This design was run with modified .lib files in place of the original ASAP7 PDK's. Gate delays, capacitances and power were changed (see the excerpt below), so these are not the results of the original ASAP7. The PDK's .lef, .gds and wire RC files are unchanged.

File: src/rtl/aec_pkg.sv
// aec_pkg: shared constants and types for the AEC front-end feeder.
//   ASCII_*        : character codes of the AEC expression alphabet
//   AEC_BUFFER_LEN : character capacity of the AEC internal buffer
//   state_t        : feeder control states
package aec_pkg;

  localparam logic [7:0] ASCII_LP  = 8'd40;
  localparam logic [7:0] ASCII_RP  = 8'd41;
  localparam logic [7:0] ASCII_MUL = 8'd42;
  localparam logic [7:0] ASCII_ADD = 8'd43;
  localparam logic [7:0] ASCII_SUB = 8'd45;
  localparam logic [7:0] ASCII_EQ  = 8'd61;

  localparam int AEC_BUFFER_LEN = 64;

  typedef enum logic [2:0] {
    IDLE     = 3'd0,
    SEND     = 3'd1,
    WAIT_FIN = 3'd2,
    DRAIN    = 3'd3,
    OVF      = 3'd4,
    REPORT   = 3'd5
  } state_t;

endpackage

File: src/rtl/aec_char_fifo.sv
// aec_char_fifo: synchronous FIFO with first-word peek.
//   clk, rst_n : clock, asynchronous active-low reset (pointers only)
//   flush      : drop all contents (takes priority over push/pop)
//   push       : write push_data; accepted when not full, or when full and popping
//   pop        : advance past head; ignored when empty
//   head       : current first entry (valid while !empty)
//   full/empty : occupancy flags
module aec_char_fifo #(
  parameter int DEPTH  = 64,
  parameter int AW     = $clog2(DEPTH),
  parameter int DATA_W = 8
) (
  input  logic              clk,
  input  logic              rst_n,
  input  logic              flush,
  input  logic              push,
  input  logic [DATA_W-1:0] push_data,
  input  logic              pop,
  output logic [DATA_W-1:0] head,
  output logic              full,
  output logic              empty
);

  logic [DATA_W-1:0] mem [DEPTH];
  logic [AW:0]       wr_ptr;
  logic [AW:0]       rd_ptr;
  logic              do_push;
  logic              do_pop;

  // Extra pointer MSB distinguishes full from empty when the indices match.
  assign empty   = (wr_ptr == rd_ptr);
  assign full    = (wr_ptr[AW] != rd_ptr[AW]) && (wr_ptr[AW-1:0] == rd_ptr[AW-1:0]);
  assign do_pop  = pop && !empty;
  assign do_push = push && (!full || do_pop);
  assign head    = mem[rd_ptr[AW-1:0]];

  always_ff @(posedge clk or negedge rst_n) begin
    if (!rst_n) begin
      wr_ptr <= '0;
      rd_ptr <= '0;
    end else if (flush) begin
      wr_ptr <= '0;
      rd_ptr <= '0;
    end else begin
      if (do_push) wr_ptr <= wr_ptr + 1'b1;
      if (do_pop)  rd_ptr <= rd_ptr + 1'b1;
    end
  end

  always_ff @(posedge clk) begin
    if (do_push && !flush) mem[wr_ptr[AW-1:0]] <= push_data;
  end

endmodule

File: src/rtl/aec_feeder.sv
// aec_feeder: buffers host ASCII expressions and feeds complete ones to the
// AEC core one character per cycle, then returns the AEC result.
//   in_valid/in_data/in_ready    : host character stream (ready = FIFO space)
//   aec_ready/aec_ascii          : launch strobe and character to the AEC
//   aec_finish/aec_result/aec_valid : AEC completion inputs
//   res_valid/res_ready/res_data/res_err : result handshake to the consumer
// Optional build macro AEC_FEED_LEN_CHECK_EN rejects expressions longer than
// the AEC buffer without sending them.
module aec_feeder
  import aec_pkg::*;
#(
  parameter int DEPTH = 64,
  parameter int AW    = $clog2(DEPTH)
) (
  input  logic        clk,
  input  logic        rst_n,
  input  logic        in_valid,
  input  logic [7:0]  in_data,
  output logic        in_ready,
  output logic        aec_ready,
  output logic [7:0]  aec_ascii,
  input  logic        aec_finish,
  input  logic [31:0] aec_result,
  input  logic        aec_valid,
  output logic        res_valid,
  input  logic        res_ready,
  output logic [31:0] res_data,
  output logic        res_err
);

  state_t      state;
  logic        fifo_push;
  logic        fifo_pop;
  logic        fifo_flush;
  logic        pop_req;
  logic        full;
  logic        empty;
  logic [7:0]  head;
  logic        head_is_eq;
  logic        push_eq;
  logic        pop_eq;
  logic        launch;
  logic [AW:0] eq_cnt;

  // In OVF the host is never stalled; its bytes are simply not stored.
  assign in_ready   = (state == OVF) || !full;
  assign fifo_push  = in_valid && in_ready && (state != OVF);
  assign fifo_flush = (state == OVF);
  assign fifo_pop   = pop_req && !empty;
  assign head_is_eq = !empty && (head == ASCII_EQ);
  assign push_eq    = fifo_push && (in_data == ASCII_EQ);
  assign pop_eq     = fifo_pop && head_is_eq;
  assign launch     = (eq_cnt != '0) && !res_valid;

  always_comb begin
    pop_req = 1'b0;
    case (state)
      IDLE:    pop_req = launch;
      SEND:    pop_req = 1'b1;
      DRAIN:   pop_req = 1'b1;
      default: pop_req = 1'b0;
    endcase
  end

  aec_char_fifo #(.DEPTH(DEPTH), .AW(AW), .DATA_W(8)) u_char_fifo (
    .clk       (clk),
    .rst_n     (rst_n),
    .flush     (fifo_flush),
    .push      (fifo_push),
    .push_data (in_data),
    .pop       (fifo_pop),
    .head      (head),
    .full      (full),
    .empty     (empty)
  );

  // Number of complete expressions currently buffered.
  always_ff @(posedge clk or negedge rst_n) begin
    if (!rst_n) begin
      eq_cnt <= '0;
    end else if (fifo_flush) begin
      eq_cnt <= '0;
    end else begin
      case ({push_eq, pop_eq})
        2'b10:   eq_cnt <= eq_cnt + 1'b1;
        2'b01:   eq_cnt <= eq_cnt - 1'b1;
        default: eq_cnt <= eq_cnt;
      endcase
    end
  end

`ifdef AEC_FEED_LEN_CHECK_EN
  // Length of the expression being pushed; a side entry per '=' records
  // whether that expression exceeded the AEC buffer.
  logic [6:0] len_cnt;
  logic       ovs_head;
  logic       ovs_full;
  logic       ovs_empty;

  always_ff @(posedge clk or negedge rst_n) begin
    if (!rst_n) begin
      len_cnt <= '0;
    end else if (fifo_flush) begin
      len_cnt <= '0;
    end else if (fifo_push) begin
      if (in_data == ASCII_EQ)  len_cnt <= '0;
      else if (len_cnt != 7'h7f) len_cnt <= len_cnt + 1'b1;
    end
  end

  // len_cnt counts the bytes before '=', so bit 6 set means > 64 with '='.
  aec_char_fifo #(.DEPTH(DEPTH), .AW(AW), .DATA_W(1)) u_ovs_fifo (
    .clk       (clk),
    .rst_n     (rst_n),
    .flush     (fifo_flush),
    .push      (push_eq),
    .push_data (len_cnt[6]),
    .pop       (pop_eq),
    .head      (ovs_head),
    .full      (ovs_full),
    .empty     (ovs_empty)
  );
`endif

  // aec_ascii is registered together with aec_ready so the launch strobe and
  // the first character line up; it shows '=' (an AEC no-op) when idle.
  always_ff @(posedge clk or negedge rst_n) begin
    if (!rst_n) begin
      state     <= IDLE;
      aec_ready <= 1'b0;
      aec_ascii <= ASCII_EQ;
      res_valid <= 1'b0;
      res_data  <= '0;
      res_err   <= 1'b0;
    end else begin
      aec_ready <= 1'b0;
      aec_ascii <= ASCII_EQ;
      // A result raised early (during DRAIN) may be taken before REPORT.
      if (res_valid && res_ready) res_valid <= 1'b0;
      case (state)
        IDLE: begin
          if (launch) begin
`ifdef AEC_FEED_LEN_CHECK_EN
            if (ovs_head) begin
              res_data  <= '0;
              res_err   <= 1'b1;
              res_valid <= 1'b1;
              state     <= head_is_eq ? REPORT : DRAIN;
            end else
`endif
            begin
              aec_ready <= 1'b1;
              aec_ascii <= head;
              // A lone '=' is complete after the launch byte itself.
              state     <= head_is_eq ? WAIT_FIN : SEND;
            end
          end else if (full && (eq_cnt == '0)) begin
            state <= OVF;
          end
        end
        SEND: begin
          if (aec_finish) begin
            res_data  <= aec_result;
            res_err   <= ~aec_valid;
            res_valid <= 1'b1;
            state     <= head_is_eq ? REPORT : DRAIN;
          end else begin
            aec_ascii <= head;
            if (head_is_eq) state <= WAIT_FIN;
          end
        end
        WAIT_FIN: begin
          if (aec_finish) begin
            res_data  <= aec_result;
            res_err   <= ~aec_valid;
            res_valid <= 1'b1;
            state     <= REPORT;
          end
        end
        DRAIN: begin
          if (head_is_eq) state <= REPORT;
        end
        OVF: begin
          if (in_valid && (in_data == ASCII_EQ)) begin
            res_data  <= '0;
            res_err   <= 1'b1;
            res_valid <= 1'b1;
            state     <= REPORT;
          end
        end
        REPORT: begin
          if (!res_valid || res_ready) state <= IDLE;
        end
        default: state <= IDLE;
      endcase
    end
  end

endmodule

File: config.mk
export PLATFORM = asap7
export DESIGN_NAME = aec_feeder
export DESIGN_NICKNAME = d
export VERILOG_FILES = /design/src/rtl/aec_pkg.sv /design/src/rtl/aec_char_fifo.sv /design/src/rtl/aec_feeder.sv
export SDC_FILE = /design/constraint.sdc
export NUM_CORES = 1
export LEC_CHECK = 0
export ABC_CLOCK_PERIOD_IN_PS = 858
export BUFFER_PORTS_ARGS = -buffer_cell BUFx4_ASAP7_75t_R
export CAP_MARGIN = 10
export CORE_UTILIZATION = 46
export CORNER = WC
export CTS_BUF_LIST = BUFx8_ASAP7_75t_R
export DETAILED_ROUTE_END_ITERATION = 8
export SLEW_MARGIN = 0
export SYNTH_ARGS = -nofsm -noshare
export SYNTH_HDL_FRONTEND = slang
export SYNTH_HIERARCHICAL = 1
export SYNTH_MINIMUM_KEEP_SIZE = 0
export SYNTH_SLANG_ARGS = --single-unit
export TNS_END_PERCENT = 20
export WC_NLDM_LIB_FILES = /design/modified/asap7sc7p5t_AO_RVT_SS_nldm_211120.lib /design/modified/asap7sc7p5t_INVBUF_RVT_SS_nldm_220122.lib /design/modified/asap7sc7p5t_OA_RVT_SS_nldm_211120.lib /design/modified/asap7sc7p5t_SIMPLE_RVT_SS_nldm_211120.lib /design/modified/asap7sc7p5t_SEQ_RVT_SS_nldm_220123.lib
File: constraint.sdc
# times in ps, capacitances in fF
create_clock -name clk -period 858 [get_ports clk]
set_clock_uncertainty 10 [all_clocks]
set_input_delay 0 -clock clk [delete_from_list [all_inputs] [get_ports clk]]
set_output_delay 0 -clock clk [all_outputs]
set_load 10 [all_outputs]
File: asap7_excerpts/config.mk
# From asap7/config.mk (excerpt)
# The design's config.mk overrides what is set with ?=.
export DONT_USE_CELLS          = *x1p*_ASAP7* *xp*_ASAP7*
export DONT_USE_CELLS          += SDF* ICG*
export MIN_ROUTING_LAYER       ?= M2
export MIN_CLK_ROUTING_LAYER   ?= M4
export MAX_ROUTING_LAYER       ?= M7
File: asap7_excerpts/tech.lef
# From asap7/lef/asap7_tech_1x_201209.lef (excerpt)
LAYER M1
  TYPE ROUTING ;
  DIRECTION VERTICAL ;
  PITCH 0.036 ;
  WIDTH 0.018 ;
END M1
LAYER M2
  TYPE ROUTING ;
  DIRECTION HORIZONTAL ;
  WIDTH 0.018 ;
  PITCH 0.045 0.036 ;
END M2
LAYER M3
  TYPE ROUTING ;
  DIRECTION VERTICAL ;
  PITCH 0.036 ;
  WIDTH 0.018 ;
END M3
LAYER M4
  TYPE ROUTING ;
  DIRECTION HORIZONTAL ;
  PITCH 0.048 ;
  WIDTH 0.024 ;
END M4
LAYER M5
  TYPE ROUTING ;
  DIRECTION VERTICAL ;
  PITCH 0.048 ;
  WIDTH 0.024 ;
END M5
LAYER M6
  TYPE ROUTING ;
  DIRECTION HORIZONTAL ;
  PITCH 0.064 ;
  WIDTH 0.032 ;
END M6
LAYER M7
  TYPE ROUTING ;
  DIRECTION VERTICAL ;
  PITCH 0.064 ;
  WIDTH 0.032 ;
  TYPE ROUTING ;
  DIRECTION VERTICAL ;
END M7
# From asap7/lef/asap7sc7p5t_28_R_1x_220121a.lef (excerpt)
SITE asap7sc7p5t
  CLASS CORE ;
  SIZE 0.054 BY 0.270 ;
END asap7sc7p5t
File: asap7_excerpts/setRC.tcl
# From asap7/setRC.tcl (excerpt)
# Resistance in kohm and capacitance in fF, per um of wire. Final timing uses extracted values instead.
set_layer_rc -layer M2 -resistance 4.62311E-02 -capacitance 1.84542E-01
set_layer_rc -layer M3 -resistance 3.63251E-02 -capacitance 1.53955E-01
set_layer_rc -layer M4 -resistance 2.03083E-02 -capacitance 1.89434E-01
set_layer_rc -layer M5 -resistance 1.93005E-02 -capacitance 1.71593E-01
set_layer_rc -layer M6 -resistance 1.18619E-02 -capacitance 1.76146E-01
set_layer_rc -layer M7 -resistance 1.25311E-02 -capacitance 1.47030E-01
set_wire_rc -signal -resistance 3.23151E-02 -capacitance 1.73323E-01
set_wire_rc -clock -resistance 5.13971E-02 -capacitance 1.44549E-01
File: asap7_excerpts/modified/cells.lib
/* modified .lib: these are not the original PDK's values */
/* Excerpt of the modified library that the flow read. It holds, for a selection of cell families,
   the type with the most instances after synthesis (run 1). Some cells of the worst setup path
   after synthesis (run 1) are included. Some of that path's arcs have their delay table, with only
   the index points near the path's slews and loads. Of an arc's conditions, only those that set its
   delay on the path are kept. Further tables are examples, with their first few index points only.
   Units and nominal conditions, the same in each file, are given once. Everything else is left out.
   */
/* /design/modified/asap7sc7p5t_AO_RVT_SS_nldm_211120.lib (modified) */
library (asap7sc7p5t_AO_RVT_SS_nldm_211120) {
  delay_model : table_lookup;
  capacitive_load_unit (1,ff);
  leakage_power_unit : "1pW";
  time_unit : "1ps";
  voltage_unit : "1V";
  nom_voltage : 0.63;
  lu_table_template (delay_template_7x7_x1) {
    variable_1 : input_net_transition;
    variable_2 : total_output_net_capacitance;
  }
  power_lut_template (power_template_7x7_x1) {
    variable_1 : input_transition_time;
    variable_2 : total_output_net_capacitance;
  }
  cell (AO21x1_ASAP7_75t_R) {
    area : 0.08748;
    leakage_power () {
      value : 1116.9;
    }
    pin (Y) {
      direction : output;
      function : "(A1 * A2) + (B)";
      internal_power () {
        related_pin : "B";
        when : "(!A1 * !A2)";
        rise_power (power_template_7x7_x1) {
          index_1 ("5, 10, 20");
          index_2 ("0.72, 1.44");
          values ( \
            "0.0916498, 0.0946564", \
            "0.088995, 0.0921179", \
            "0.0841139, 0.086877" \
          );
        }
      }
    }
    pin (A1) {
      direction : input;
      capacitance : 0.391025;
      rise_capacitance : 0.391025;
      fall_capacitance : 0.385366;
    }
    pin (A2) {
      direction : input;
      capacitance : 0.401472;
      rise_capacitance : 0.401291;
      fall_capacitance : 0.401472;
    }
    pin (B) {
      direction : input;
      capacitance : 0.402147;
      rise_capacitance : 0.399259;
      fall_capacitance : 0.402147;
    }
  }
  cell (AOI21x1_ASAP7_75t_R) {
    area : 0.11664;
    pin (Y) {
      direction : output;
      function : "(!A1 * !B) + (!A2 * !B)";
      timing () {
        related_pin : "A2";
        timing_sense : negative_unate;
        timing_type : combinational;
        cell_rise (delay_template_7x7_x1) {
          index_1 ("20, 40");
          index_2 ("1.44, 2.88");
          values ( \
            "22.7406, 31.7008", \
            "27.3513, 36.587" \
          );
        }
      }
    }
    pin (A1) {
      direction : input;
      capacitance : 0.782382;
      rise_capacitance : 0.775816;
      fall_capacitance : 0.782382;
    }
    pin (A2) {
      direction : input;
      capacitance : 0.672868;
      rise_capacitance : 0.672868;
      fall_capacitance : 0.671158;
    }
    pin (B) {
      direction : input;
      capacitance : 0.810426;
      rise_capacitance : 0.810426;
      fall_capacitance : 0.808822;
    }
  }
}
/* /design/modified/asap7sc7p5t_INVBUF_RVT_SS_nldm_220122.lib (modified) */
library (asap7sc7p5t_INVBUF_RVT_SS_nldm_211120) {
  lu_table_template (delay_template_7x7_x1) {
    variable_1 : input_net_transition;
    variable_2 : total_output_net_capacitance;
  }
  power_lut_template (power_template_7x7_x1) {
    variable_1 : input_transition_time;
    variable_2 : total_output_net_capacitance;
  }
  cell (BUFx2_ASAP7_75t_R) {
    area : 0.0729;
    leakage_power () {
      value : 1056.1;
    }
    pin (Y) {
      direction : output;
      function : "A";
      internal_power () {
        related_pin : "A";
        rise_power (power_template_7x7_x1) {
          index_1 ("5, 10");
          index_2 ("1.44, 2.88");
          values ( \
            "0.156105, 0.163215", \
            "0.153947, 0.160819" \
          );
        }
      }
    }
    pin (A) {
      direction : input;
      capacitance : 0.430525;
      rise_capacitance : 0.430525;
      fall_capacitance : 0.430419;
    }
  }
  cell (BUFx3_ASAP7_75t_R) {
    area : 0.08748;
    pin (Y) {
      direction : output;
      function : "A";
      timing () {
        related_pin : "A";
        timing_sense : positive_unate;
        timing_type : combinational;
        cell_fall (delay_template_7x7_x1) {
          index_1 ("10, 20, 40");
          index_2 ("2.88, 5.76");
          values ( \
            "20.2766, 24.112", \
            "22.7639, 26.6087", \
            "27.4742, 31.3335" \
          );
        }
      }
    }
    pin (A) {
      direction : input;
      capacitance : 0.499551;
      rise_capacitance : 0.499508;
      fall_capacitance : 0.499551;
    }
  }
  cell (INVx1_ASAP7_75t_R) {
    area : 0.04374;
    leakage_power () {
      value : 261.648;
    }
    pin (Y) {
      direction : output;
      function : "!A";
      timing () {
        related_pin : "A";
        timing_sense : negative_unate;
        timing_type : combinational;
        cell_fall (delay_template_7x7_x1) {
          index_1 ("10, 20");
          index_2 ("0.72, 1.44");
          values ( \
            "10.2393, 13.7445", \
            "13.5877, 17.6085" \
          );
        }
      }
    }
    pin (A) {
      direction : input;
      capacitance : 0.601917;
      rise_capacitance : 0.601917;
      fall_capacitance : 0.601236;
    }
  }
}
/* /design/modified/asap7sc7p5t_OA_RVT_SS_nldm_211120.lib (modified) */
library (asap7sc7p5t_OA_RVT_SS_nldm_211120) {
  lu_table_template (delay_template_7x7_x1) {
    variable_1 : input_net_transition;
    variable_2 : total_output_net_capacitance;
  }
  cell (OA211x2_ASAP7_75t_R) {
    area : 0.11664;
    pin (Y) {
      direction : output;
      function : "(A1 * B * C) + (A2 * B * C)";
      timing () {
        related_pin : "B";
        timing_sense : positive_unate;
        timing_type : combinational;
        when : "(A1 * !A2 * C)";
        cell_rise (delay_template_7x7_x1) {
          index_1 ("20, 40");
          index_2 ("1.44, 2.88");
          values ( \
            "39.8984, 45.9581", \
            "44.719, 50.76" \
          );
        }
      }
    }
    pin (A1) {
      direction : input;
      capacitance : 0.475144;
      rise_capacitance : 0.472557;
      fall_capacitance : 0.475144;
    }
    pin (A2) {
      direction : input;
      capacitance : 0.505473;
      rise_capacitance : 0.505473;
      fall_capacitance : 0.505001;
    }
    pin (B) {
      direction : input;
      capacitance : 0.383189;
      rise_capacitance : 0.383189;
      fall_capacitance : 0.377932;
    }
    pin (C) {
      direction : input;
      capacitance : 0.393914;
      rise_capacitance : 0.393914;
      fall_capacitance : 0.386682;
    }
  }
  cell (OAI21x1_ASAP7_75t_R) {
    area : 0.11664;
    leakage_power () {
      value : 1374.63;
    }
    pin (Y) {
      direction : output;
      function : "(!A1 * !A2) + (!B)";
    }
    pin (A1) {
      direction : input;
      capacitance : 1.07965;
      rise_capacitance : 1.07965;
      fall_capacitance : 1.0694;
    }
    pin (A2) {
      direction : input;
      capacitance : 0.918085;
      rise_capacitance : 0.918085;
      fall_capacitance : 0.916124;
    }
    pin (B) {
      direction : input;
      capacitance : 1.22594;
      rise_capacitance : 1.22497;
      fall_capacitance : 1.22594;
    }
  }
}
/* /design/modified/asap7sc7p5t_SIMPLE_RVT_SS_nldm_211120.lib (modified) */
library (asap7sc7p5t_SIMPLE_RVT_SS_nldm_211120) {
  lu_table_template (delay_template_7x7_x1) {
    variable_1 : input_net_transition;
    variable_2 : total_output_net_capacitance;
  }
  cell (AND2x2_ASAP7_75t_R) {
    area : 0.08748;
    leakage_power () {
      value : 858.215;
    }
    pin (Y) {
      direction : output;
      function : "(A * B)";
      timing () {
        related_pin : "B";
        timing_sense : positive_unate;
        timing_type : combinational;
        cell_fall (delay_template_7x7_x1) {
          index_1 ("20, 40");
          index_2 ("1.44, 2.88");
          values ( \
            "25.6185, 29.1911", \
            "31.0914, 34.5986" \
          );
        }
      }
    }
    pin (A) {
      direction : input;
      capacitance : 0.460921;
      rise_capacitance : 0.460921;
      fall_capacitance : 0.450269;
    }
    pin (B) {
      direction : input;
      capacitance : 0.5051;
      rise_capacitance : 0.504585;
      fall_capacitance : 0.5051;
    }
  }
  cell (NAND2x1_ASAP7_75t_R) {
    area : 0.08748;
    leakage_power () {
      value : 397.761;
    }
    pin (Y) {
      direction : output;
      function : "(!A) + (!B)";
    }
    pin (A) {
      direction : input;
      capacitance : 0.758417;
      rise_capacitance : 0.758417;
      fall_capacitance : 0.731784;
    }
    pin (B) {
      direction : input;
      capacitance : 0.758044;
      rise_capacitance : 0.757969;
      fall_capacitance : 0.758044;
    }
  }
  cell (NAND3x1_ASAP7_75t_R) {
    area : 0.16038;
    pin (Y) {
      direction : output;
      function : "(!A) + (!B) + (!C)";
      timing () {
        related_pin : "C";
        timing_sense : negative_unate;
        timing_type : combinational;
        cell_rise (delay_template_7x7_x1) {
          index_1 ("20, 40");
          index_2 ("0.72, 1.44");
          values ( \
            "29.0542, 34.693", \
            "37.409, 43.0467" \
          );
        }
      }
    }
    pin (A) {
      direction : input;
      capacitance : 0.988346;
      rise_capacitance : 0.987444;
      fall_capacitance : 0.988346;
    }
    pin (B) {
      direction : input;
      capacitance : 0.96031;
      rise_capacitance : 0.96031;
      fall_capacitance : 0.924353;
    }
    pin (C) {
      direction : input;
      capacitance : 0.91781;
      rise_capacitance : 0.91781;
      fall_capacitance : 0.874809;
    }
  }
  cell (NOR2x1_ASAP7_75t_R) {
    area : 0.08748;
    leakage_power () {
      value : 473.385;
    }
    pin (Y) {
      direction : output;
      function : "(!A * !B)";
      timing () {
        related_pin : "A";
        timing_sense : negative_unate;
        timing_type : combinational;
        cell_rise (delay_template_7x7_x1) {
          index_1 ("5, 10, 20");
          index_2 ("0.72, 1.44, 2.88");
          values ( \
            "11.2952, 15.0618, 22.5127", \
            "12.6172, 16.4117, 23.8933", \
            "14.9058, 18.7287, 26.2557" \
          );
        }
      }
    }
    pin (A) {
      direction : input;
      capacitance : 1.10004;
      rise_capacitance : 1.06832;
      fall_capacitance : 1.10004;
    }
    pin (B) {
      direction : input;
      capacitance : 1.11812;
      rise_capacitance : 1.11812;
      fall_capacitance : 1.1161;
    }
  }
  cell (OR3x1_ASAP7_75t_R) {
    area : 0.08748;
    leakage_power () {
      value : 444.644;
    }
    pin (Y) {
      direction : output;
      function : "(A) + (B) + (C)";
      timing () {
        related_pin : "C";
        timing_sense : positive_unate;
        timing_type : combinational;
        cell_fall (delay_template_7x7_x1) {
          index_1 ("10, 20, 40");
          index_2 ("0.72, 1.44");
          values ( \
            "43.3975, 48.8164", \
            "45.364, 50.7746", \
            "48.9623, 54.3664" \
          );
        }
      }
    }
    pin (A) {
      direction : input;
      capacitance : 0.637048;
      rise_capacitance : 0.637048;
      fall_capacitance : 0.636189;
    }
    pin (B) {
      direction : input;
      capacitance : 0.592647;
      rise_capacitance : 0.584998;
      fall_capacitance : 0.592647;
    }
    pin (C) {
      direction : input;
      capacitance : 0.593252;
      rise_capacitance : 0.582888;
      fall_capacitance : 0.593252;
    }
  }
  cell (TIEHIx1_ASAP7_75t_R) {
    area : 0.04374;
    leakage_power () {
      value : 0.620686;
    }
    pin (H) {
      direction : output;
      function : "1";
    }
  }
  cell (XNOR2x2_ASAP7_75t_R) {
    area : 0.16038;
    leakage_power () {
      value : 1180.79;
    }
    pin (Y) {
      direction : output;
      function : "(A * B) + (!A * !B)";
      timing () {
        related_pin : "A";
        timing_sense : positive_unate;
        timing_type : combinational;
        when : "B";
        cell_rise (delay_template_7x7_x1) {
          index_1 ("5, 10, 20");
          index_2 ("1.44, 2.88");
          values ( \
            "30.6146, 36.2645", \
            "31.8851, 37.5371", \
            "34.3892, 40.0308" \
          );
        }
      }
    }
    pin (A) {
      direction : input;
      capacitance : 0.748819;
      rise_capacitance : 0.748143;
      fall_capacitance : 0.748819;
    }
    pin (B) {
      direction : input;
      capacitance : 0.712797;
      rise_capacitance : 0.712797;
      fall_capacitance : 0.642128;
    }
  }
}
/* /design/modified/asap7sc7p5t_SEQ_RVT_SS_nldm_220123.lib (modified) */
library (asap7sc7p5t_SEQ_RVT_SS_nldm_220123) {
  lu_table_template (delay_template_7x7) {
    variable_1 : input_net_transition;
    variable_2 : total_output_net_capacitance;
  }
  power_lut_template (passive_power_template_7x1) {
    variable_1 : input_transition_time;
  }
  cell (DFFASRHQNx1_ASAP7_75t_R) {
    area : 0.37908;
    pin (QN) {
      direction : output;
      function : "IQN";
      timing () {
        related_pin : "CLK";
        timing_sense : non_unate;
        timing_type : rising_edge;
        cell_fall (delay_template_7x7) {
          index_1 ("5, 10");
          index_2 ("0.72, 1.44");
          values ( \
            "74.7211, 83.4195", \
            "76.425, 85.143" \
          );
        }
      }
    }
    pin (CLK) {
      direction : input;
      capacitance : 0.334166;
      rise_capacitance : 0.334166;
      fall_capacitance : 0.333715;
    }
    pin (D) {
      direction : input;
      capacitance : 0.406414;
      rise_capacitance : 0.406414;
      fall_capacitance : 0.401704;
    }
    pin (RESETN) {
      direction : input;
      capacitance : 0.542099;
      rise_capacitance : 0.542099;
      fall_capacitance : 0.539821;
    }
    pin (SETN) {
      direction : input;
      capacitance : 0.790336;
      rise_capacitance : 0.790336;
      fall_capacitance : 0.789943;
    }
    ff (IQN,IQNN) {
      clear : "!SETN";
      clocked_on : "CLK";
      next_state : "!D";
      preset : "!RESETN";
    }
  }
  cell (DFFHQNx1_ASAP7_75t_R) {
    area : 0.2916;
    leakage_power () {
      value : 1322.26;
    }
    pin (QN) {
      direction : output;
      function : "IQN";
    }
    pin (CLK) {
      direction : input;
      capacitance : 0.343911;
      rise_capacitance : 0.343857;
      fall_capacitance : 0.343911;
      internal_power () {
        when : "(!D * !QN)";
        fall_power (passive_power_template_7x1) {
          index_1 ("5, 10");
          values ( \
            "0.297859, 0.296471" \
          );
        }
      }
    }
    pin (D) {
      direction : input;
      capacitance : 0.404039;
      rise_capacitance : 0.404039;
      fall_capacitance : 0.399366;
    }
    ff (IQN,IQNN) {
      clocked_on : "CLK";
      next_state : "!D";
    }
  }
}
# results with the modified .lib
* Use of the excerpt's cells after synthesis (run 1) *
cells by type
  cell type         count  total area (um^2)
  DFFHQNx1          512    149.299
  BUFx2             502    36.596
  AO21x1            499    43.653
  NAND2x1           311    27.206
  NOR2x1            282    24.669
  AND2x2            202    17.671
  OAI21x1           185    21.578
  INVx1             151    6.605
  OA211x2           86     10.031
  BUFx3             82     7.173
  DFFASRHQNx1       67     25.398
  OR3x1             49     4.287
  AOI21x1           11     1.283
  XNOR2x2           9      1.443
  NAND3x1           2      0.321
  TIEHIx1           2      0.087
  other types (33)  473    56.308
  all cells         3425   433.609

* Cell delays on the worst setup path before layout (run 1) *
OpenSTA, ideal clock, no wires.

start of the path
  path type = register -> register
  clock arrival at the launching flip-flop = 0.0 ps

arc by arc
  cell type    pins       edges         input transition (ps)  output load (fF)  arc delay (ps)  output arrival (ps)
  DFFASRHQNx1  CLK -> QN  rise -> fall  0.0                    0.50              70.4            70.4
  BUFx3        A -> Y     fall -> fall  29.8                   3.46              25.8            96.2
  BUFx2        A -> Y     fall -> fall  13.2                   4.30              26.5            122.7
  BUFx2        A -> Y     fall -> fall  19.5                   6.71              32.4            155.2
  BUFx2        A -> Y     fall -> fall  27.2                   4.77              30.8            186.0
  AND2x2       B -> Y     fall -> fall  21.0                   0.40              23.3            209.3
  AO21x1       B -> Y     fall -> fall  8.3                    0.29              28.5            237.8
  AO22x1       A2 -> Y    fall -> fall  11.3                   0.59              36.8            274.6
  OR3x1        C -> Y     fall -> fall  16.0                   0.87              45.7            320.4
  NAND3x1      C -> Y     fall -> rise  20.0                   0.38              26.4            346.8
  OA211x2      B -> Y     rise -> rise  28.6                   0.60              38.4            385.2
  INVx1        A -> Y     rise -> fall  15.6                   1.24              14.8            400.1
  OR5x1        D -> Y     fall -> fall  16.6                   2.86              88.3            488.4
  OR2x2        B -> Y     fall -> fall  47.7                   2.45              49.6            538.0
  OR3x1        B -> Y     fall -> fall  22.7                   2.13              54.9            592.9
  AOI21x1      A2 -> Y    fall -> rise  32.0                   1.96              28.8            621.7
  AO21x1       B -> Y     rise -> rise  40.3                   0.29              26.9            648.6
  AO22x1       A2 -> Y    rise -> rise  11.8                   0.50              30.4            679.0
  BUFx3        A -> Y     rise -> rise  17.0                   0.41              15.9            694.8

end of the path
  arrival time = 694.8 ps
  data required time = 818.3 ps
  path slack = 123.5 ps

# results with the modified .lib
==> flow_metrics.tcl, run 1 <==
set metrics [dict create \
    yosys_warnings 33 \
    finalSetupTns_ps 0 \
    slowest_delay_ps 126 \
    ios 90 \
    grt_first_pass_wirelength_um 14520 \
    wl_um 9768 \
    leakage_nw 2780 \
    dr.pass1.iters 4 \
    slew_headroom 0.06553 \
    clkTransAtPathRegs_ps 14 \
    core_sq_um 935.8 \
    hp-class "in -> reg" \
    ys_seq_area_frac 0.4029 \
    antenna_cells 0 \
    required_ps 909 \
    place_hpwl_um 6012 \
    vias 28220 \
    cts.htree.levels 3 \
    netlist_area_sq_um 433.6 \
    areaGrowthSynthToFinish_pct 1.305 \
    status "finished clean" \
    clockBufferDepth 3 \
    final_cell_area_sq_um 439.3 \
    clock.fmax_ghz 1.195 \
    die_y_um 32.70 \
    dp.cells 3281 \
    clock_latency_ps 83 \
    hold_violations 0 \
    holdBufCountCts 178 \
    die_w_um 32.70 \
    grtUsageTotal 0.1072 \
    gp_congestion 0.5673 \
    ir_drop_mv 2.026 \
    synth-seq-cells 579 \
    finalCriticalPeriod_ps 836.7 \
    multi_input_area_sq_um 201.4 \
    via_per_inst 7.851 \
    num_rows 113 \
    drtIter0Drc 650 \
    period_share 0.9752 \
    slew_viol_final 0 \
    overflow 0 \
    worst_pin_slew_ps 299.0 \
    grt_pass1_vias 25160 \
    drv.max_cap_violation_count 0 \
    start_kind "flip-flop" \
    path_cells "BUFx6f -> INVx1 -> BUFx3 -> AO221x1 -> OR4x1 -> INVx1 -> INVx1 -> OAI21x1 -> INVx4 -> OR5x1 -> BUFx6f -> NAND3x2 -> OA21x2" \
    criticalPathCategory "reg -> reg" \
    rsz0062_at_grt "no" \
    postCtsSetupRepairBufs 0 \
    ys_types 49 \
    start_util 0.4634 \
    final_layout_size_suffix_gt1_frac 0.2631 \
    cts-root-buf "BUFx8" \
    placed_cell_area_sq_um 408.4 \
    grt_start_max_net_pins 85 \
    ant_nets 0 \
    crit_path_frequent_cell "INVx1" \
    power_density_nw_per_um2 4898 \
    wl_per_cell_um 2.718 \
    die_area_sq_um 1069 \
    cts_made_buffers 76 \
    io_buffers 89 \
    clock-sinks 579 \
    cts_tree "built" \
    seq_area_sq_um 174.7 \
    synth_cells 3425 \
    crit_fanout 84 \
    arrival_ps 887 \
    finalNonFillerCells 3594 \
    cpMaxStageDelayCell "NAND3x2" \
    drc 0 \
    syn_area_per_cell_sq_um 0.1266 \
    n_fill_cell 4594 \
    setup_violations 0 \
    final_nets 3300 \
    cp-end-kind "flip-flop" \
]
[placed cells by master, fill, tap and decap left out, types with 12 or more instances in the layout]
master,instances
OR3x1,49
BUFx8,90
AOI22x1,15
AND3x1,92
AND2x2,202
OA21x2,82
OA211x2,86
NAND2x1,311
INVx2,12
DFFASRHQNx1,67
NAND2x2,23
OAI21x1,185
AO221x1,33
BUFx4,89
INVx1,183
BUFx2,176
AO21x1,499
BUFx3,35
NOR2x1,282
OR2x2,19
AND4x1,61
DFFHQNx1,512
BUFx6f,15
TIEHIx1,67
AO22x1,31
[path summary, 6_finish.rpt]
kind / startpoint / cells after the start / endpoint / slack, ps
max: u_char_fifo/rd_ptr[2] / 13 / u_char_fifo/mem[55][7] / 21
min: in_data[6] / 5 / u_char_fifo/mem[53][6] / 6
max reg2reg: u_char_fifo/rd_ptr[2] / 13 / u_char_fifo/mem[55][7] / 21
min reg2reg: u_char_fifo/mem[53][6] / 1 / u_char_fifo/mem[53][6] / 58
max in group asynchronous: rst_n / 10 / aec_ascii[5] / 715
min in group asynchronous: rst_n / 9 / aec_ascii[0] / 12
[flip-flops by register name, indices dropped and copies added (netlist names)]
| register | flops |
|---|---|
| u_char_fifo/rd_ptr | 7 |
| res_valid | 1 |
| aec_ascii | 8 |
| u_char_fifo/mem | 512 |
| u_char_fifo/wr_ptr | 7 |
| eq_cnt | 7 |
| state | 3 |
| res_err | 1 |
| res_data | 32 |
| aec_ready | 1 |
[synthesized netlist by cell type, drive strengths merged]
cell type	n	area (sq um)
AO222	9	1.575
DFFASRHQN	67	25.40
AO211	1	0.2333
AO221	34	4.972
OR3	49	4.287
NAND3	6	1.487
AND2	203	17.82
OAI21	185	21.58
NAND2	334	30.56
AOI21	11	1.283
OR2	19	1.662
BUF	631	50.71
AND3	92	8.048
OA21	82	8.369
OR5	9	1.050
NOR2	282	24.67
XOR2	4	0.6415
OR4	11	1.123
TIEHI	2	0.08748
AO33	2	0.2916
DFFHQN	512	149.3
NOR3	1	0.1604
AOI211	7	1.225
AOI22	15	2.187
AO21	499	43.65
OAI22	2	0.2916
AO31	1	0.2333
AND4	63	6.459
XNOR2	11	1.793
AO32	4	0.4666
AND5	4	0.6415
OA211	86	10.03
AO22	33	4.359
INV	153	6.765
AOI221	1	0.2041
[kinds of logic (layout without fill, tap and decap cells)]
family,count (synthesis),count (layout),share of synthesized area
simple gates,1073,1073,0.2259
compound gates,972,972,0.2328
buf+inv,784,605,0.1325
flops,579,579,0.4029
xor+xnor,15,15,0.005615
other cells,2,67,0.0002017
[routing by layer]
metal / global-route usage / routed length, um
M3: 0.2147 / 4646
M7: 0 / 0
M5: 0.01489 / 140
M6: 0 / 4
M2: 0.2622 / 3938
M4: 0.03121 / 1040
[final cells by class]
| cell class | count | area share |
|---|---|---|
| clock buffer | 88 | 0.03505 |
| clock inverter | 47 | 0.005244 |
| inverter | 153 | 0.01553 |
| multi-input combinational | 2060 | 0.4584 |
| sequential | 579 | 0.3977 |
| tap | 283 | 0.01879 |
| tie | 67 | 0.006672 |
| timing repair buffer | 317 | 0.06263 |
[worst max-delay path: cells and delay by family, from the launching register on]
kind	cells	cell delay, ps
simple gates	3	274
buf+inv	7	243
flops	1	76
compound gates	3	150
[per-stage QoR]
| step | setup WS [ps] | power, W | hold slack (ps) | utilization |
|---|---|---|---|---|
| 4_1_cts | 58.91 | 0.002145 | 1.823 | 0.4694 |
| 3_3_place_gp | 63.93 | 0.001587 | 4.968 | 0.4364 |
| 5_1_grt | 13.02 | 0.002222 | 2.546 | 0.4694 |
| 6_report | 21.31 | 0.002151 | 6.222 | 0.4694 |
| 3_5_place_dp | 61.16 | 0.001592 | 5.078 | 0.4364 |
| 2_1_floorplan | 123.5 | 0.001530 | -49.84 | - |
[power by group]
| group | switching, W | internal [W] | total, W | leakage, nW |
|---|---|---|---|---|
| sequential | 0.0000912 | 0.000571 | 0.000663 | 770 |
| clock | 0.000197 | 0.000318 | 0.000515 | 171 |
| combinational | 0.000549 | 0.000423 | 0.000973 | 1840 |
No activity file was read; power rests on OpenSTA's default activity.
==> run 2, diff against run 1 <==
--- a/config.mk
+++ b/config.mk
@@ -12,6 +12,7 @@
 export CORNER = WC
 export CTS_BUF_LIST = BUFx8_ASAP7_75t_R
 export DETAILED_ROUTE_END_ITERATION = 8
+export GPL_TIMING_DRIVEN = 0
 export SLEW_MARGIN = 0
 export SYNTH_ARGS = -nofsm -noshare
 export SYNTH_HDL_FRONTEND = slang
==> constraint.sdc (replaced) <==
# times in ps, capacitances in fF
create_clock -name clk -period 858 [get_ports clk]
set_clock_uncertainty 10 [all_clocks]
set_input_delay 0 -clock clk [delete_from_list [all_inputs] [get_ports clk]]
set_output_delay 0 -clock clk [all_outputs]
set_load 1 [all_outputs]
# results with the modified .lib
==> flow_metrics.tcl, run 2 (synthesis gave the netlist of run 1 again) <==
set metrics [dict create \
    status "finished clean" \
    cts-root-buf "BUFx8" \
    r2r_end "eq_cnt[4]" \
    ir_drop_mv 2.790 \
    via_per_inst 8.054 \
    clockBufferDepth 3 \
    grtUsageTotal 0.1526 \
    worst_pin_slew_ps 203.5 \
    hp-class "in -> reg" \
    setup_ws_ps 7.842 \
    start_kind "flip-flop" \
    arrival_ps 893 \
    die_w_um 32.70 \
    dr.pass1.iters 4 \
    n_fill_cell 4825 \
    criticalPathCategory "reg -> reg" \
    final_layout_size_suffix_gt1_frac 0.3676 \
    largest_reg_flops 512 \
    drtIter0Drc 661 \
    num_rows 113 \
    ant_nets 0 \
    clock_latency_ps 83 \
    clock-sinks 579 \
    clkTransAtPathRegs_ps 14 \
    period_share 0.9909 \
    holdWs_ps 7.894 \
    die_y_um 32.70 \
    critical-path-top-delay-family "buffers and inverters" \
    reg2reg_depth 15 \
    timing.rr.start "u_char_fifo/rd_ptr[3]" \
    cp_num_buf_inv 5 \
    final_cell_mix "BUFx2 (620), DFFHQNx1 (512), AO21x1 (499)" \
    leakage_nw 3369 \
    layout_commonest_cell "BUFx2" \
    crit_fanout 10 \
    io_buffers 89 \
    reg2reg_slack_ps 8 \
    path_cells "INVx1 -> BUFx2 -> BUFx2 -> AO21x1 -> AO32x1 -> AO21x1 -> BUFx2 -> NAND2x1 -> OR5x1 -> OR2x2 -> OR3x1 -> AOI21x1 -> AO21x1 -> AO22x1 -> BUFx3" \
    power_density_nw_per_um2 4898 \
    gp_congestion 0.6762 \
    hold_path_end "u_char_fifo/mem[29][3]" \
    grt_first_pass_wirelength_um 19230 \
    required_ps 901 \
    drv.max_cap_violation_count 0 \
    clock.fmax_ghz 1.176 \
    areaGrowthSynthToFinish_pct 11.33 \
    start_util 0.4634 \
    cts_tree "built" \
    slowest_delay_ps 124 \
    cts.htree.levels 3 \
    slew_viol_final 0 \
    overflow 0 \
    die_area_sq_um 1069 \
    grt_start_max_net_pins 68 \
    core_sq_um 935.8 \
    setup_violations 0 \
    antenna_cells 0 \
    seq_area_sq_um 174.7 \
    final_nets 3833 \
    grt_pass1_vias 28870 \
    cts_made_buffers 78 \
    hold_violations 0 \
    wl_um 13930 \
    drc 0 \
    finalCriticalPeriod_ps 850.2 \
    cpMaxStageDelayCell "DFFASRHQNx1" \
    wl_per_cell_um 3.376 \
    min_path_cells 4 \
    slew_headroom 0.3639 \
    multi_input_area_sq_um 201.4 \
    finalSetupTns_ps 0 \
    pre_cts_ws_ps -22.81 \
    vias 33240 \
    hp-start "in_data[3]" \
    cp-end-kind "flip-flop" \
    rsz0062_at_grt "no" \
    place_hpwl_um 9892 \
    ios 90 \
]
run 2: layout make-up:
| class | count | share of cell area |
|---|---|---|
| plain buffers | 630 | 0.1051 |
| inverters | 153 | 0.01410 |
| well taps | 283 | 0.01709 |
| clock inverters | 38 | 0.003896 |
| multi-input cells | 2060 | 0.4172 |
| clock buffers | 99 | 0.03588 |
| repair buffers | 218 | 0.03878 |
| flip-flops and latches | 579 | 0.3619 |
| tie cells | 67 | 0.006071 |
run 2: worst max path at each step:
stage | startpoint | to | slack (ps) | depth (start not counted)
after floorplan | u_char_fifo/rd_ptr[0] | eq_cnt[4] | 124 | 18
after detailed placement | u_char_fifo/rd_ptr[2] | eq_cnt[4] | -23 | 16
after CTS | u_char_fifo/rd_ptr[1] | eq_cnt[4] | 15 | 16
final | u_char_fifo/rd_ptr[3] | eq_cnt[4] | 8 | 15
after global routing | u_char_fifo/rd_ptr[2] | eq_cnt[4] | 1 | 16
after global placement | u_char_fifo/rd_ptr[2] | eq_cnt[4] | -23 | 16
run 2: worst min-delay path: stages:
cell and delay, ps:
BUFx4 23, BUFx2 36, AO21x1 39, BUFx2 18
run 2: per-stage QoR:
stage               area [sq um]    util  std cells  total power, W
floorplan                  436.5       -       3490        0.001461
global placement           453.8  0.4849       3862        0.001754
detailed placement         453.8  0.4849       3862        0.001762
CTS                        482.7  0.5158       4127        0.002338
global route               482.7  0.5159       4127        0.002420
finish                     482.7  0.5159       4127        0.002364
run 2: power breakdown:
group / switching [W] / internal, W / total (W)
sequential: 0.0000842 / 0.000572 / 0.000657
clock: 0.000203 / 0.000354 / 0.000557
combinational: 0.000615 / 0.000533 / 0.00115
run 2: repair_timing:
action / CTS / global route
setup buffers: 2 / 0
hold endpoints to repair: 111 / 0
pin swaps: 1 / 1
hold buffers: 127 / 0
endpoints found under the setup margin: 7 / 2
run 2: metal layers:
metal | up-vias | GRT usage | wire (um)
M6 | 2 | 0.0001727 | 12
M7 | - | 0.001398 | 15
M2 | 18530 | 0.3496 | 5048
M4 | 316 | 0.04781 | 1732
M1 | 11760 | - | -
M3 | 2624 | 0.3112 | 6709
M5 | 14 | 0.03498 | 415
==> run 3, diff against run 2 <==
--- a/config.mk
+++ b/config.mk
@@ -6,7 +6,7 @@
 export NUM_CORES = 1
 export LEC_CHECK = 0
 export ABC_CLOCK_PERIOD_IN_PS = 858
-export BUFFER_PORTS_ARGS = -buffer_cell BUFx4_ASAP7_75t_R
+export BUFFER_PORTS_ARGS = -buffer_cell BUFx2_ASAP7_75t_R
 export CAP_MARGIN = 10
 export CORE_UTILIZATION = 46
 export CORNER = WC
==> constraint.sdc (replaced) <==
# times in ps, capacitances in fF
create_clock -name clk -period 858 [get_ports clk]
set_clock_uncertainty 10 [all_clocks]
set_input_delay 85.8 -clock clk [delete_from_list [all_inputs] [get_ports clk]]
set_output_delay 85.8 -clock clk [all_outputs]
set_load 1 [all_outputs]
# results with the modified .lib
==> flow_metrics.tcl, run 3 (synthesis gave the netlist of run 1 again) <==
set metrics [dict create \
    clock-sinks 579 \
    leakage_nw 3221 \
    grt_start_max_net_pins 68 \
    ir_drop_mv 2.090 \
    p_sw_w 0.0009010 \
    period_share 0.9828 \
    switching_share 0.3887 \
    arrival_ps 889 \
    num_rows 113 \
    gp_congestion 0.6678 \
    die_y_um 32.70 \
    antenna_cells 0 \
    via_per_inst 8.166 \
    areaGrowthSynthToFinish_pct 8.544 \
    drc 0 \
    grtUsageTotal 0.1518 \
    ios 90 \
    finalNonFillerCells 4009 \
    p_seq_frac 0.283 \
    dr.pass1.iters 4 \
    grt_pass1_vias 28340 \
    vias 32740 \
    drtIter0Drc 648 \
    status "finished clean" \
    clkTransAtPathRegs_ps 14 \
    setup_ws_ps 14.77 \
    n_fill_cell 4916 \
    hp-class "in -> reg" \
    layout_commonest_cell "BUFx2" \
    combPwrFrac 0.482 \
    slew_viol_final 0 \
    final_nets 3709 \
    wl_um 13850 \
    clockBufferDepth 3 \
    cts-root-buf "BUFx8" \
    p_int_w 0.001414 \
    crit_fanout 10 \
    path_cells "BUFx3 -> BUFx2 -> AND2x2 -> BUFx2 -> BUFx3 -> AO22x1 -> OR3x1 -> NAND3x1 -> OA211x2 -> INVx1 -> OR5x1 -> BUFx3 -> AO211x2 -> OA21x2 -> AO22x2 -> AOI21x1 -> AO21x1 -> BUFx2" \
    final_layout_size_suffix_gt1_frac 0.3468 \
    core_sq_um 935.8 \
    p_clk_frac 0.236 \
    start_kind "flip-flop" \
    holdWs_ps 15.71 \
    required_ps 904 \
    clock_latency_ps 85 \
    final_cell_mix "BUFx2 (584), DFFHQNx1 (512), AO21x1 (499)" \
    cts_tree "built" \
    rsz0062_at_grt "no" \
    io_buffers 89 \
    cts_made_buffers 77 \
    overflow 0 \
    grt_first_pass_wirelength_um 19080 \
    wl_per_cell_um 3.454 \
    die_area_sq_um 1069 \
    place_hpwl_um 9876 \
    hold_violations 0 \
    finalCriticalPeriod_ps 843.2 \
    largest_reg_flops 512 \
    power_density_nw_per_um2 4925 \
    dp.cells 3862 \
    slew_headroom 0.1496 \
    cts.htree.levels 3 \
    ant_nets 0 \
    setup_violations 0 \
    pre_cts_ws_ps -22.88 \
    cpMaxStageDelayCell "OR5x1" \
    clock.fmax_ghz 1.186 \
    criticalPathCategory "reg -> reg" \
    cp-end-kind "flip-flop" \
    drv.max_cap_violation_count 0 \
    worst_pin_slew_ps 272.1 \
    slowest_delay_ps 94 \
    die_w_um 32.70 \
    start_util 0.4634 \
]
[run 3: critical path: cells and delay by family, from the launching register on]
kind | cells | cell delay, ps
and+or+nand+nor | 4 | 233
AOI/OAI and AO/OA | 7 | 270
DFF | 1 | 78
buffers and inverters | 7 | 213
[run 3: power by group through the flow]
stage / combinational [W] / sequential (W) / clock (W)
2_1_floorplan: 0.000809 / 0.000652 / 0
3_3_place_gp: 0.00108 / 0.000663 / 0
3_5_place_dp: 0.00108 / 0.000664 / 0
4_1_cts: 0.00109 / 0.000655 / 0.000545
5_1_grt: 0.00114 / 0.000662 / 0.000570
6_report: 0.00112 / 0.000655 / 0.000546
[run 3: worst paths after layout]
kind	from	end	slack (ps)	cells past startpoint
min in group asynchronous	rst_n	res_data[14]	49	1
hold / removal	res_ready	res_valid	16	3
hold reg to reg	u_char_fifo/mem[39][1]	u_char_fifo/mem[39][1]	59	1
setup reg to reg	u_char_fifo/rd_ptr[1]	eq_cnt[5]	15	18
setup / recovery	u_char_fifo/rd_ptr[1]	eq_cnt[5]	15	18
max in group asynchronous	rst_n	aec_ascii[0]	679	1
[run 3: timing repair]
item	in CTS	in global routing
pin swaps	1	4
hold endpoints to repair	1	0
resized for setup	5	7
hold buffers	1	0
setup buffers	1	4
endpoints found under the setup margin	7	7
[run 3: final cells by class]
class / instances / area [sq um] / area share
Timing Repair Buffer: 95 / 6.998 / 0.01487
Clock buffer: 94 / 16.45 / 0.03494
Tie cell: 67 / 2.931 / 0.006227
Inverter: 153 / 6.823 / 0.01450
Multi-Input combinational cell: 2060 / 201.4 / 0.4279
Buffer: 630 / 50.74 / 0.1078
Clock inverter: 48 / 2.362 / 0.005018
Sequential cell: 579 / 174.7 / 0.3712
Tap cell: 283 / 8.252 / 0.01753
[run 3: layer usage]
| metal | vias to the layer above | global-route usage | wire, um |
|---|---|---|---|
| M7 | - | 0 | 0 |
| M6 | 0 | 0 | 13 |
| M5 | 8 | 0.03761 | 469 |
| M4 | 304 | 0.05027 | 1796 |
| M3 | 2543 | 0.3068 | 6593 |
| M2 | 18370 | 0.3469 | 4974 |
| M1 | 11520 | - | - |
[run 3: through the flow]
step	utilization	area (sq um)	power, W	setup TNS [ps]
after detailed placement	0.4821	451.2	0.001747	-48.97
after global routing	0.5029	470.7	0.002373	0
after floorplan	-	436.5	0.001461	0
after global placement	0.4821	451.2	0.001740	-50.70
final	0.5029	470.7	0.002318	0
after CTS	0.5025	470.2	0.002289	0
